--- src/rtl/linha_envase_ctrl_pkg.sv ---
// Shared definitions for the bottling-line sequencer: state encoding,
// fault codes and default timing values.
package linha_envase_ctrl_pkg;

  localparam int unsigned T_VEDACAO_DEF      = 50000;
  localparam int unsigned T_TIMEOUT_DEF      = 500000;
  localparam int unsigned GARRAFAS_DUZIA_DEF = 12;
  localparam int unsigned SYNC_STAGES_DEF    = 2;

  typedef enum logic [2:0] {
    PARADO   = 3'd0,
    AVANCA   = 3'd1,
    ENCHENDO = 3'd2,
    VEDANDO  = 3'd3,
    LIBERA   = 3'd4,
    ERRO     = 3'd5
  } estado_e;

  localparam logic [1:0] ERR_NENHUM  = 2'b00;
  localparam logic [1:0] ERR_ROLHA   = 2'b01;
  localparam logic [1:0] ERR_TIMEOUT = 2'b10;

  function automatic int unsigned max_u(input int unsigned a, input int unsigned b);
    return (a > b) ? a : b;
  endfunction

endpackage

--- src/rtl/linha_envase_ctrl_sincronizador.sv ---
// Multi-flop synchroniser for one asynchronous input, with an optional
// rising-edge strobe taken from the synchronised level.
module sincronizador #(
  parameter int unsigned SYNC_STAGES = 2,
  parameter bit          EDGE_EN     = 1'b0
) (
  input  logic clk,
  input  logic reset_n,
  input  logic d_i,
  output logic q_o,
  output logic rise_o
);

  logic [SYNC_STAGES-1:0] chain_q;

  // Shift the raw input through the synchroniser chain.
  always_ff @(posedge clk or negedge reset_n) begin
    if (!reset_n) begin
      chain_q <= '0;
    end else begin
      chain_q[0] <= d_i;
      for (int i = 1; i < SYNC_STAGES; i++) chain_q[i] <= chain_q[i-1];
    end
  end

  assign q_o = chain_q[SYNC_STAGES-1];

  if (EDGE_EN) begin : g_edge
    logic prev_q;

    // Remember the previous synchronised level for edge detection.
    always_ff @(posedge clk or negedge reset_n) begin
      if (!reset_n) prev_q <= 1'b0;
      else          prev_q <= q_o;
    end

    assign rise_o = q_o & ~prev_q;
  end else begin : g_no_edge
    assign rise_o = 1'b0;
  end

endmodule

--- src/rtl/linha_envase_ctrl.sv ---
// Bottling-line sequencer: synchronises switches/sensors, steps each bottle
// through advance, fill, seal and release, and emits cork/dozen pulses.
module linha_envase_ctrl
  import linha_envase_ctrl_pkg::*;
#(
  parameter int unsigned T_VEDACAO      = T_VEDACAO_DEF,
  parameter int unsigned T_TIMEOUT      = T_TIMEOUT_DEF,
  parameter int unsigned GARRAFAS_DUZIA = GARRAFAS_DUZIA_DEF,
  parameter int unsigned SYNC_STAGES    = SYNC_STAGES_DEF
) (
  input  logic       clk,
  input  logic       reset_n,
  input  logic       start_sw,
  input  logic       stop_sw,
  input  logic       sensor_garrafa,
  input  logic       sensor_nivel,
  input  logic       rolhas_ok,
  output logic       motor_esteira,
  output logic       valvula,
  output logic       vedador,
  output logic       pulso_rolha,
  output logic       pulso_duzia,
  output logic       alarme,
  output logic [1:0] erro_cod,
  output logic [2:0] estado
);

  localparam int unsigned TW = $clog2(max_u(T_VEDACAO, T_TIMEOUT));
  localparam int unsigned CW = $clog2(GARRAFAS_DUZIA);
  localparam logic [TW-1:0] VED_LAST = TW'(T_VEDACAO - 1);
  localparam logic [TW-1:0] TO_LAST  = TW'(T_TIMEOUT - 1);
  localparam logic [CW-1:0] CNT_LAST = CW'(GARRAFAS_DUZIA - 1);

  // Input synchronisers: bit 0 start (edge used), 1 stop, 2 bottle, 3 level.
  logic [3:0] raw_in, sync_lvl, sync_rise;
  logic [2:0] unused_rise;
  logic       start_ev, stop_s, garrafa_s, nivel_s;

  assign raw_in = {sensor_nivel, sensor_garrafa, stop_sw, start_sw};

  for (genvar g = 0; g < 4; g++) begin : g_sync
    sincronizador #(
      .SYNC_STAGES(SYNC_STAGES),
      .EDGE_EN    (g == 0)
    ) u_sync (
      .clk    (clk),
      .reset_n(reset_n),
      .d_i    (raw_in[g]),
      .q_o    (sync_lvl[g]),
      .rise_o (sync_rise[g])
    );
  end

  assign start_ev    = sync_rise[0];
  assign unused_rise = sync_rise[3:1];
  assign stop_s      = sync_lvl[1];
  assign garrafa_s   = sync_lvl[2];
  assign nivel_s     = sync_lvl[3];

  estado_e       state_q, state_d;
  logic [TW-1:0] timer_q, timer_d;
  logic [CW-1:0] cnt_q, cnt_d;
  logic          stop_req_q, stop_req_d;
  logic [1:0]    erro_q, erro_d;
  logic          motor_q, motor_d, valv_q, valv_d, ved_q, ved_d;
  logic          rolha_q, rolha_d, duzia_q, duzia_d, alarme_q, alarme_d;

  // Next state, shared timer, bottle counter, stop latch and registered outputs.
  always_comb begin
    state_d    = state_q;
    cnt_d      = cnt_q;
    stop_req_d = stop_req_q;
    erro_d     = erro_q;
    rolha_d    = 1'b0;
    duzia_d    = 1'b0;
    timer_d    = '0;

    if (stop_s && (state_q == ENCHENDO || state_q == VEDANDO || state_q == LIBERA))
      stop_req_d = 1'b1;

    case (state_q)
      PARADO: begin
        // Stop wins over a simultaneous start edge.
        if (start_ev && rolhas_ok && !stop_s) state_d = AVANCA;
      end
      AVANCA: begin
        if (stop_s)         state_d = PARADO;
        else if (garrafa_s) state_d = ENCHENDO;
      end
      ENCHENDO: begin
        // Level beats timeout when both land in the same cycle.
        if (nivel_s) begin
          if (rolhas_ok) begin
            state_d = VEDANDO;
            rolha_d = 1'b1;
          end else begin
            state_d = ERRO;
            erro_d  = ERR_ROLHA;
          end
        end else if (timer_q == TO_LAST) begin
          state_d = ERRO;
          erro_d  = ERR_TIMEOUT;
        end
      end
      VEDANDO: begin
        if (timer_q == VED_LAST) begin
          state_d = LIBERA;
          if (cnt_q == CNT_LAST) begin
            cnt_d   = '0;
            duzia_d = 1'b1;
          end else begin
            cnt_d = cnt_q + 1'b1;
          end
        end
      end
      LIBERA: begin
        if (!garrafa_s)
          state_d = (stop_req_q || stop_s || !rolhas_ok) ? PARADO : AVANCA;
      end
      ERRO: begin
        // Faulted bottle is ejected through LIBERA without being counted.
        if (start_ev && rolhas_ok) begin
          state_d = LIBERA;
          erro_d  = ERR_NENHUM;
        end
      end
      default: state_d = PARADO;
    endcase

    if (state_d == PARADO) stop_req_d = 1'b0;

    if (state_d == state_q && (state_q == ENCHENDO || state_q == VEDANDO))
      timer_d = timer_q + 1'b1;

    motor_d  = (state_d == AVANCA) || (state_d == LIBERA);
    valv_d   = (state_d == ENCHENDO);
    ved_d    = (state_d == VEDANDO);
    alarme_d = (state_d == ERRO);
  end

  // State, timer, counter and output registers.
  always_ff @(posedge clk or negedge reset_n) begin
    if (!reset_n) begin
      state_q    <= PARADO;
      timer_q    <= '0;
      cnt_q      <= '0;
      stop_req_q <= 1'b0;
      erro_q     <= ERR_NENHUM;
      motor_q    <= 1'b0;
      valv_q     <= 1'b0;
      ved_q      <= 1'b0;
      rolha_q    <= 1'b0;
      duzia_q    <= 1'b0;
      alarme_q   <= 1'b0;
    end else begin
      state_q    <= state_d;
      timer_q    <= timer_d;
      cnt_q      <= cnt_d;
      stop_req_q <= stop_req_d;
      erro_q     <= erro_d;
      motor_q    <= motor_d;
      valv_q     <= valv_d;
      ved_q      <= ved_d;
      rolha_q    <= rolha_d;
      duzia_q    <= duzia_d;
      alarme_q   <= alarme_d;
    end
  end

  assign motor_esteira = motor_q;
  assign valvula       = valv_q;
  assign vedador       = ved_q;
  assign pulso_rolha   = rolha_q;
  assign pulso_duzia   = duzia_q;
  assign alarme        = alarme_q;
  assign erro_cod      = erro_q;
  assign estado        = state_q;

endmodule

--- config.mk ---
export PLATFORM = asap7
export DESIGN_NAME = linha_envase_ctrl
export DESIGN_NICKNAME = d
export VERILOG_FILES = /design/src/rtl/linha_envase_ctrl_pkg.sv /design/src/rtl/linha_envase_ctrl_sincronizador.sv /design/src/rtl/linha_envase_ctrl.sv
export SDC_FILE = /design/constraint.sdc
export NUM_CORES = 1
export LEC_CHECK = 0
export ABC_CLOCK_PERIOD_IN_PS = 985
export BUFFER_PORTS_ARGS = -buffer_cell BUFx2_ASAP7_75t_R
export CAP_MARGIN = 20
export CORE_ASPECT_RATIO = 0.6
export CORE_MARGIN = 0.75
export CORE_UTILIZATION = 45
export CORNER = WC
export CTS_CLUSTER_DIAMETER = 15
export CTS_CLUSTER_SIZE = 14
export DETAILED_ROUTE_END_ITERATION = 16
export PLACE_DENSITY_LB_ADDON = 0.1
export SLEW_MARGIN = 20
export SYNTH_ARGS = -nofsm -noshare
export SYNTH_HDL_FRONTEND = slang
export SYNTH_HIERARCHICAL = 1
export SYNTH_MINIMUM_KEEP_SIZE = 0
export SYNTH_SLANG_ARGS = --single-unit
--- constraint.sdc ---
# times in ps, capacitances in fF
create_clock -name clk -period 985 [get_ports clk]
set_input_delay 98.5 -clock clk [delete_from_list [all_inputs] [get_ports clk]]
set_output_delay 98.5 -clock clk [all_outputs]
set_load 0.5 [all_outputs]
[Word level (Yosys, flattened, before mapping)]
Index checks and enable logic that the tools add are counted.
Operators by class
  add/subtract/negate cells: 2
  equal/unequal tests: 17
  multiplexer cells: 26
  bitwise logic cells: 2
  reduce and logical (&&, ||, !) cells: 17
Operators with widths (count)
  $mux 3: 9
  $add 19x1->19 const B: 1
  $eq 19x16->1 const B: 1
  $eq 19x19->1 const B: 1
  $mux 19: 1
  $pmux 3 s6: 1
  $eq 3x2->1 const B: 4
  $eq 3x3->1 const B: 4
  $mux 1: 9
  $mux 2: 4
  $eq 3x1->1 const B: 2
  $logic_not 3->1: 2
  $logic_or 1x1->1: 5
  $add 4x1->4 const B: 1
  $eq 4x4->1 const B: 1
  $logic_and 1x1->1: 4
  $mux 4: 1
  $pmux 2 s2: 1
  $reduce_and 4->1: 1
  $reduce_bool 2->1: 2
  $eq 3x3->1: 1
  $ne 3x2->1 const B: 1
  $ne 3x3->1 const B: 1
  $logic_not 1->1: 2
  4 further kinds: 4
Word-level totals
  flip-flop bits (word level): 44
  bits of input ports: 7

[Longest topological paths before layout]
Gate-level depths: netlist of the first run.
  depth in word-level cells: 9
  mapped depth: 9
  mapped depth without buffers: 8

[Cells and area by module]
The synthesis of the first run kept the hierarchy.
Modules (own cells, without submodules)
  linha_envase_ctrl: instances 1, cells each 183, area an instance 27.104 um2
  sincronizador at g_sync[1].u_sync ...: instances 3, cells each 7, area an instance 1.064 um2
  sincronizador at g_sync[0].u_sync: instances 1, cells each 7, area an instance 1.458 um2

[Worst setup path before layout of the first run]
OpenSTA, ideal clock, no wires.
  kind: register to register
  from: reg timer_q[0]
  to: reg timer_q[17]
  library setup time: 33.3 ps
  data arrival time: 559.6 ps
  required time: 951.7 ps
  path slack: 392.1 ps
  cell stages (with the launch flop): 9
  path through: DFFASRHQNx1 > BUFx6f > OR5x1 > BUFx6f > OR5x2 > OR4x2 > OR3x1 > XOR2x2 > AND2x4
Between the ends
  word-level cells in the longest chain between the ends: 7
  elaborated cells between the ends (all ways): 10
  classes of those cells: add/sub (1); eq/ne (3); mux (5); reduce/logical (1)
Ends and longest elaborated chain
  start: declaration: line linha_envase_ctrl.sv:61  | logic [TW-1:0] timer_q, timer_d;
  start signal: assignment: line linha_envase_ctrl.sv:157  | timer_q <= timer_d;
  $eq 19x19->1: line linha_envase_ctrl.sv:100  | end else if (timer_q == TO_LAST) begin
  $mux 3: line linha_envase_ctrl.sv:100
  $mux 3: line linha_envase_ctrl.sv:92  | if (nivel_s) begin
  $pmux 3 s6: line linha_envase_ctrl.sv:81  | case (state_q)
  $eq 3x3->1: line linha_envase_ctrl.sv:132  | if (state_d == state_q && (state_q == ENCHENDO || state_q == VEDANDO))
  $logic_and 1x1->1: line linha_envase_ctrl.sv:132
  $mux 19 (*): line linha_envase_ctrl.sv:132
  named net timer_d[17]: line linha_envase_ctrl.sv:61
The timed path passes the listed nets; every way through them passes the cells marked *.
A chain may end at the register's enable or synchronous reset.

[Worst setup path in the final report of the first run]
Same ends and word-level chain as after synthesis.

==> results of run 1 <==
-- flip-flops by register name, summed over array words and instances, names as in the netlist --
| register | cells |
|---|---|
| g_sync.u_sync/chain_q | 8 |
| estado | 3 |
| cnt_q | 4 |
| pulso_rolha | 1 |
| alarme | 1 |
| pulso_duzia | 1 |
| vedador | 1 |
| g_sync.u_sync/g_edge.prev_q | 1 |
| timer_q | 19 |
| erro_cod | 2 |
| motor_esteira | 1 |
| valvula | 1 |
| stop_req_q | 1 |
-- per-layer routing --
layer | global-route usage, % | vias to the layer above
M7 | 0 | -
M6 | 0 | 0
M5 | 1.690 | 0
M4 | 2.374 | 15
M3 | 10.50 | 92
M2 | 18.01 | 1080
M1 | - | 744
-- stage by stage --
| step | setup WS [ps] | area, sq um |
|---|---|---|
| 3_3_place_gp | 366.2 | 35.11 |
| 2_1_floorplan | 392.1 | 33.11 |
| 5_1_grt | 335.3 | 35.90 |
| 3_5_place_dp | 359.6 | 35.11 |
| 6_report | 350.5 | 35.90 |
| 4_1_cts | 353.2 | 35.90 |
-- power groups by stage --
stage	sequential, mW	clock (mW)	combinational, mW
3_5_place_dp	0.0284	0	0.00323
3_3_place_gp	0.0284	0	0.00320
5_1_grt	0.0275	0.0248	0.00355
6_report	0.0275	0.0230	0.00324
4_1_cts	0.0275	0.0235	0.00322
2_1_floorplan	0.0284	0	0.00186
-- final cells by class --
cell class	count	area (sq um)
Clock buffer	5	0.5103
Clock inverter	3	0.2770
Fill cell	330	31.17
Inverter	30	1.531
Multi-Input combinational cell	119	12.32
Sequential cell	44	16.68
Tap cell	46	1.341
Tie cell	44	1.925
Timing Repair Buffer	18	1.312
-- worst max-delay path: stages (launching register included) --
cell         delay (ps)
DFFASRHQNx1         134
OR5x1               125
OR5x2               111
OR4x2                85
OR3x1                65
XOR2x2               59
AND2x4               26
-- how the worst max path moves through the flow --
stage                        endpoint  depth (start not counted)
final                     timer_q[17]                          6
after global routing      timer_q[17]                          6
after CTS                 timer_q[17]                          6
after detailed placement  timer_q[17]                          6
after global placement    timer_q[17]                          6
after floorplan           timer_q[17]                          8
==> impl_metrics.env, run 1 <==
export IMPL_period_share_pct=64.42
export IMPL_avgSynthCellArea_sq_um=0.1516
export IMPL_area_growth_pct=13.82
export IMPL_portBuffers=17
export IMPL_routed_via_density=6.249
export IMPL_final_cell_mix="DFFASRHQNx1 (44), TIEHIx1 (44), INVx1 (23)"
export IMPL_yosysWarnings=36
export IMPL_vias=1931
export IMPL_drtIter0Drc=41
export IMPL_dp_cells=301
export IMPL_finClkSkew_ps=5.262
export IMPL_holdWs_ps=10.35
export IMPL_die_x_um=12.31
export IMPL_final_cells=309
export IMPL_cp_max_fo=9
export IMPL_leakagePower_nw=362.3
export IMPL_hold_viol=0
export IMPL_cts_made_buffers=5
export IMPL_initial_core_util_pct=47.02
export IMPL_maxSlewViolCount=0
export IMPL_wire_per_inst_um=1.583
export IMPL_grt_pass1_wl_um=830
export IMPL_route_m3_wl_um=204
export IMPL_post_cts_setup_buffers=0
export IMPL_clockPowerShare_pct=42.7
export IMPL_wl_um=489
export IMPL_rsz0062_at_grt="no"
export IMPL_cts_hold_buffers_added=0
export IMPL_fin_setup_tns_ps=0
export IMPL_worst_pin_slew_ps=222.7
export IMPL_clock_path_buffers=2
export IMPL_cts_tree="built"
export IMPL_maxCapViolations=0
export IMPL_final_util_pct=53.52
export IMPL_powerDensity_mw_per_mm2=1498
export IMPL_num_rows=23
export IMPL_m4_length_um=44
export IMPL_root_buffer="BUFx4"
export IMPL_routed_top_layer="M5"
export IMPL_slew_headroom_pct=30.39
export IMPL_r2r_cells=6
export IMPL_clkLatencyLatePin_ps=82
export IMPL_vdd_drop_max_mv=0.9841
export IMPL_ctsResizeCount=0
export IMPL_final_min_clock_period_ps=634.5
export IMPL_r2r_end="timer_q[17]"
export IMPL_io_pins=18
export IMPL_worstPathRequired_ps=1041
export IMPL_num_antenna_cells=0
export IMPL_dieArea_sq_um=98.26
export IMPL_startpoint="timer_q[0]"
export IMPL_path_class="reg2reg"
export IMPL_switching_power_mw=0.01705
export IMPL_outcome="finished clean"
export IMPL_clkTransAtPathRegs_ps=40
export IMPL_coreArea_sq_um=67.07
export IMPL_p_int_mw=0.03635
export IMPL_post_dp_hpwl_um=370.9
export IMPL_p_total_mw=0.05376
export IMPL_hp_class="in2reg"
export IMPL_wl_m2_um=229
export IMPL_drive_gt1_share_pct=24.33
export IMPL_synth_area_sq_um=31.54
export IMPL_crit_arrival_ps=691
export IMPL_timing_rr_start="timer_q[0]"
export IMPL_reg2reg_slack_ps=351
export IMPL_drc=0
export IMPL_whs_path_depth=1
export IMPL_dr_pass1_iters=3
export IMPL_swShare_pct=31.71
export IMPL_gr_total_overflow=0
export IMPL_cts_max_level=2
export IMPL_gp_congestion=0.5704
export IMPL_min_to="g_sync[0].u_sync/chain_q[0]"
export IMPL_grt_start_max_net_pins=32
export IMPL_grt_pass1_vias=1748
export IMPL_fmax_mhz=1576
export IMPL_fp_dieH_um=7.984
export IMPL_track_usage_pct=6.533
export IMPL_min_from="start_sw"
export IMPL_p_comb_share_pct=6.0
export IMPL_startpoint_type="flop"
export IMPL_layout_nets=269
export IMPL_crit_path_end_kind="flop"
export IMPL_setup_viol=0
export IMPL_ant_nets=0
export IMPL_seq_power_share_pct=51.2
export IMPL_clock_sinks=44
export IMPL_syn_inst=208
Note: power is estimated with default switching activity, not from simulation.
==> run 2: changes to the inputs <==
Settings changed: ABC_AREA set to 1, ABC_CLOCK_PERIOD_IN_PS 985 to 600.
Clock period 985 ps to 600 ps, I/O delays scaled along.
==> run 2 against run 1 <==
  * Sequential share of layout area is 6.7 points lower
  * Design area grew 17%
  * Die area rose by 14%
  * Non-clock buffer count up 9
  * Clock skew about the same
  * Critical path depth is 3 higher
  * First-iteration DRC count decreased by 27%
  * Critical path type unchanged
==> impl_metrics.env, run 2 <==
export IMPL_vdd_drop_max_mv=0.9411
export IMPL_finClkSkew_ps=5.267
export IMPL_worst_pin_slew_ps=176.2
export IMPL_path_class="reg2reg"
export IMPL_clock_path_buffers=2
export IMPL_root_buffer="BUFx4"
export IMPL_vias=2114
export IMPL_final_min_clock_period_ps=477.8
export IMPL_die_x_um=13.16
export IMPL_powerDensity_mw_per_mm2=3437
export IMPL_crit_top_cell="OAI21x1"
export IMPL_area_growth_pct=14.38
export IMPL_top_register="timer_q"
export IMPL_wire_per_inst_um=1.455
export IMPL_gr_total_overflow=0
export IMPL_avgSynthCellArea_sq_um=0.1486
export IMPL_top_regs="timer_q (19), g_sync.u_sync/chain_q (8), cnt_q (4)"
export IMPL_leakagePower_nw=402.6
export IMPL_coreArea_sq_um=78.37
export IMPL_crit_arrival_ps=526
export IMPL_maxCapViolations=0
export IMPL_crit_chain="INVx3 -> AND3x1 -> NAND2x1 -> OAI21x1 -> OAI21x1 -> OAI21x1 -> NAND2x2 -> BUFx5 -> AOI21x1"
export IMPL_cts_max_level=2
export IMPL_yosysWarnings=36
export IMPL_clock_sinks=44
export IMPL_cts_made_buffers=5
export IMPL_maxSlewViolCount=0
export IMPL_slew_headroom_pct=44.93
export IMPL_crit_path_top_delay_cell="DFFASRHQNx1"
export IMPL_grt_pass1_wl_um=921
export IMPL_startpoint_type="flop"
export IMPL_final_cell_mix="DFFASRHQNx1 (44), TIEHIx1 (44), INVx1 (31)"
export IMPL_fp_dieH_um=8.495
export IMPL_post_dp_hpwl_um=404.5
export IMPL_drc=0
export IMPL_worstPathRequired_ps=649
export IMPL_hold_viol=0
export IMPL_dpl_cell_area_sq_um=40.53
export IMPL_hp_class="in2async"
export IMPL_ant_nets=0
export IMPL_setup_viol=0
export IMPL_crit_buf_inv=2
export IMPL_num_rows=25
export IMPL_outcome="finished clean"
export IMPL_dr_pass1_iters=2
export IMPL_wl_um=528
export IMPL_clkTransAtPathRegs_ps=35
export IMPL_track_usage_pct=6.691
export IMPL_clkLatencyLatePin_ps=81
export IMPL_initial_core_util_pct=46.83
export IMPL_finalInstanceArea_sq_um=41.98
export IMPL_grt_pass1_vias=1957
export IMPL_period_share_pct=79.64
export IMPL_grt_start_max_net_pins=27
export IMPL_num_antenna_cells=0
export IMPL_cts_tree="built"
export IMPL_largest_register_ffs=19
export IMPL_syn_inst=247
export IMPL_dieArea_sq_um=111.8
export IMPL_gp_congestion=0.5539
export IMPL_cp_max_fo=18
export IMPL_portBuffers=17
export IMPL_ctsResizeCount=0
export IMPL_synth_area_sq_um=36.70
export IMPL_io_pins=18
export IMPL_routed_via_density=5.824
export IMPL_pre_cts_ws_ps=121.7
export IMPL_fmax_mhz=2093
export IMPL_drive_gt1_share_pct=29.71
export IMPL_setup_ws_ps=122.2
export IMPL_crit_path_end_kind="flop"
export IMPL_fin_setup_tns_ps=0
export IMPL_rsz0062_at_grt="no"
export IMPL_crit_family="compound AO/OA/AOI/OAI gates"
export IMPL_layout_nets=320
export IMPL_slowest_delay_ps=121
export IMPL_drtIter0Drc=30
[run 2: path summary, 6_finish.rpt]
check / depth (start not counted) / end / startpoint / slack (ps)
max: 9 / timer_q[16] / timer_q[6] / 122
min: 1 / g_sync[0].u_sync/chain_q[0] / reset_n / 4
max reg2reg: 9 / timer_q[16] / timer_q[6] / 122
min reg2reg: 1 / g_sync[0].u_sync/chain_q[1] / g_sync[0].u_sync/chain_q[0] / 67
max in group asynchronous: 2 / pulso_duzia / reset_n / 442
min in group clk: 3 / g_sync[1].u_sync/chain_q[0] / stop_sw / 26
[run 2: cell type report]
cell class                      instances  area, sq um
Fill cell                             441        36.39
Sequential cell                        44        16.68
Multi-Input combinational cell        144        16.56
Inverter                               47        2.479
Timing Repair Buffer                   27        2.012
Tie cell                               44        1.925
Tap cell                               50        1.458
Clock buffer                            7       0.8602
[run 2: worst register-to-register path, stage by stage (launching register included)]
cell,delay [ps]
DFFASRHQNx1,121
INVx3,29
AND3x1,46
NAND2x1,25
OAI21x1,41
OAI21x1,34
OAI21x1,36
NAND2x2,16
BUFx5,65
AOI21x1,33
[run 2: metrics by stage]
step,total power [mW],util (%),hold slack (ps),cells
finish,0.1443,53.56,3.548,363
global placement,0.1047,51.72,66.78,348
global route,0.1510,53.56,5.655,363
floorplan,0.09671,-,31.75,283
CTS,0.1456,53.56,6.645,363
detailed placement,0.1045,51.72,66.90,348
[run 2: repair_timing]
| item | in CTS | in global routing |
|---|---|---|
| hold buffers | 8 | 0 |
| endpoints found under the setup margin | 0 | 0 |
| hold endpoints to repair | 4 | 0 |
| setup buffers | 0 | 0 |
[run 2: power breakdown]
group | leakage [nW] | internal [mW] | switching, mW
logic | 300 | 0.0180 | 0.0263
clock network | 14.9 | 0.0205 | 0.0200
registers | 87.3 | 0.0521 | 0.00698
[run 2: routing by layer]
metal  wire length (um)  vias up  GRT usage [%]
M2                  264     1190          17.51
M5                   10        0          1.739
M4                   30       18          2.360
M1                    -      833              -
M7                    0        -              0
M6                    0        0              0
M3                  223       73          11.17
==> run 3: changes to the inputs <==
Settings changed: ABC_AREA 1 to 0, ABC_CLOCK_PERIOD_IN_PS 600 to 410.
Clock period 600 ps to 410 ps, I/O delays scaled along.
==> run 3 against run 2 <==
  * Clock power grew 45%
  * Global-route usage grew 0.55 points
  * Non-clock buffer count grew 61
  * The flow now finishes with violations (setup timing)
  * Sequential power grew 12%
  * Wire length grew 3.0%
  * Critical path depth shrank 3
  * Total power shrank 6.9%
  * Clock skew grew 0.59 ps
  * Worst setup slack lost 210 ps
  * Design area shrank 0.73%
  * Highest routed layer unchanged
  * Core utilization grew 8.6 points
==> impl_metrics.env, run 3 (synthesized netlist as in run 1, its figures left out) <==
export IMPL_maxSlewViolCount=0
export IMPL_hp_class="in2async"
export IMPL_coreArea_sq_um=67.07
export IMPL_die_x_um=12.31
export IMPL_worst_pin_slew_ps=176.7
export IMPL_worstPathRequired_ps=467
export IMPL_fmax_mhz=1995
export IMPL_crit_arrival_ps=558
export IMPL_clkTransAtPathRegs_ps=37
export IMPL_wire_per_inst_um=1.435
export IMPL_setup_viol=34
export IMPL_path_class="reg2reg"
export IMPL_dpl_cell_area_sq_um=39.53
export IMPL_dieArea_sq_um=98.26
export IMPL_portBuffers=17
export IMPL_final_cell_mix="BUFx2 (74), DFFASRHQNx1 (44), TIEHIx1 (44)"
export IMPL_crit_path_end_kind="flop"
export IMPL_violations="setup timing"
export IMPL_startpoint="timer_q[3]"
export IMPL_finClkSkew_ps=5.852
export IMPL_num_antenna_cells=0
export IMPL_fillerInstances=382
export IMPL_setup_ws_ps=-91.36
export IMPL_maxCapViolations=0
export IMPL_hold_viol=0
export IMPL_layout_nets=339
export IMPL_clock_path_buffers=2
export IMPL_powerDensity_mw_per_mm2=3225
export IMPL_finalInstanceArea_sq_um=41.67
export IMPL_top_regs="timer_q (19), g_sync.u_sync/chain_q (8), cnt_q (4)"
export IMPL_final_min_clock_period_ps=501.4
export IMPL_vias=2202
export IMPL_area_growth_pct=32.13
export IMPL_dr_pass1_iters=2
export IMPL_drtIter0Drc=19
export IMPL_clock_sinks=44
export IMPL_slowest_delay_ps=98
export IMPL_crit_path_top_delay_cell="DFFASRHQNx1"
export IMPL_largest_register_ffs=19
export IMPL_grt_start_max_net_pins=27
export IMPL_rsz0062_at_grt="yes"
export IMPL_slew_headroom_pct=44.79
export IMPL_wl_um=544
export IMPL_crit_chain="OR5x1 -> OR5x2 -> OR4x2 -> OR3x1 -> XOR2x2 -> AND2x4"
export IMPL_gr_total_overflow=0
export IMPL_grt_pass1_vias=2035
export IMPL_fp_dieH_um=7.984
export IMPL_cts_max_level=2
export IMPL_ant_nets=0
export IMPL_num_rows=23
export IMPL_cts_tree="built"
export IMPL_leakagePower_nw=498.7
export IMPL_gp_congestion=0.5784
export IMPL_holdWs_ps=6.332
export IMPL_track_usage_pct=7.237
export IMPL_period_share_pct=122.3
export IMPL_cts_made_buffers=5
export IMPL_outcome="finished with violations"
export IMPL_grt_pass1_wl_um=930
export IMPL_startpoint_type="flop"
export IMPL_post_dp_hpwl_um=418.4
export IMPL_cp_max_fo=4
export IMPL_root_buffer="BUFx4"
export IMPL_timing_rr_start="timer_q[3]"
export IMPL_vdd_drop_max_mv=3.092
export IMPL_top_register="timer_q"
export IMPL_drive_gt1_share_pct=41.14
export IMPL_io_pins=18
export IMPL_final_common_cell="BUFx2"
export IMPL_routed_via_density=5.810
export IMPL_initial_core_util_pct=47.02
export IMPL_clkLatencyLatePin_ps=81
export IMPL_drc=0
-- run 3: cell types whose count changed in the layout (fill, tap and decap cells not counted), sizes merged, moves of 4 or more --
cell   change
BUF       +61
NOR2      -30
INV       -16
AND3      +10
NAND2     -10
XOR2       -8
NAND3      -7
OR4        +7
OR2        +6
OR3        +6
AOI21      -5
OAI21      -4
-- run 3: final cells by class --
class	instances	area, sq um	area share, %
Sequential cell	44	16.68	40.03
Multi-Input combinational cell	119	12.50	29.99
Timing Repair Buffer	88	6.838	16.41
Tie cell	44	1.925	4.619
Inverter	30	1.531	3.674
Tap cell	46	1.341	3.219
Clock buffer	7	0.7873	1.889
Clock inverter	1	0.07290	0.1749
-- run 3: path summary, 6_finish.rpt --
kind | end | slack (ps) | cells past startpoint
setup / recovery | timer_q[17] | -91 | 6
hold / removal | timer_q[18] | 6 | 2
setup reg to reg | timer_q[17] | -91 | 6
hold reg to reg | g_sync[0].u_sync/chain_q[1] | 71 | 1
max in group asynchronous | timer_q[6] | 267 | 3
min in group clk | g_sync[0].u_sync/chain_q[0] | 7 | 3
-- run 3: timing repair --
action / 4_1_cts / 5_1_grt
endpoints found under the setup margin: 34 / 34
resized for setup: 6 / 0
pin swaps: 4 / 3
hold buffers: 9 / 0
endpoints found under the hold margin: 29 / 0
setup buffers: 4 / 2
-- run 3: critical path: cells and delay by family (launching register included) --
| family | cells | cell delay [ps] |
|---|---|---|
| xor+xnor | 1 | 58 |
| simple gates | 5 | 321 |
| flops | 1 | 98 |
-- run 3: where the power goes --
part	switching [mW]	leakage (nW)	total [mW]	internal [mW]
logic	0.00608	388	0.00941	0.00294
registers	0.000691	95.8	0.0661	0.0653
clock network	0.0309	14.5	0.0589	0.0279
-- run 3: through the flow --
stage | std cells | utilization [%] | power (mW) | setup TNS (ps) | worst slack (ps)
after floorplan | 244 | - | 0.07221 | -2216 | -164.0
after global placement | 356 | 58.93 | 0.07600 | -2177 | -85.41
after detailed placement | 356 | 58.93 | 0.07605 | -2296 | -95.42
after CTS | 377 | 61.91 | 0.1352 | -2303 | -92.85
after global routing | 379 | 62.13 | 0.1395 | -2806 | -103.0
final | 379 | 62.13 | 0.1344 | -2316 | -91.36
-- run 3: per-layer routing --
metal	GRT usage [%]	wire length [um]
M7	0	0
M6	0	0
M5	1.056	7
M4	2.210	41
M3	12.79	244
M2	19.67	250
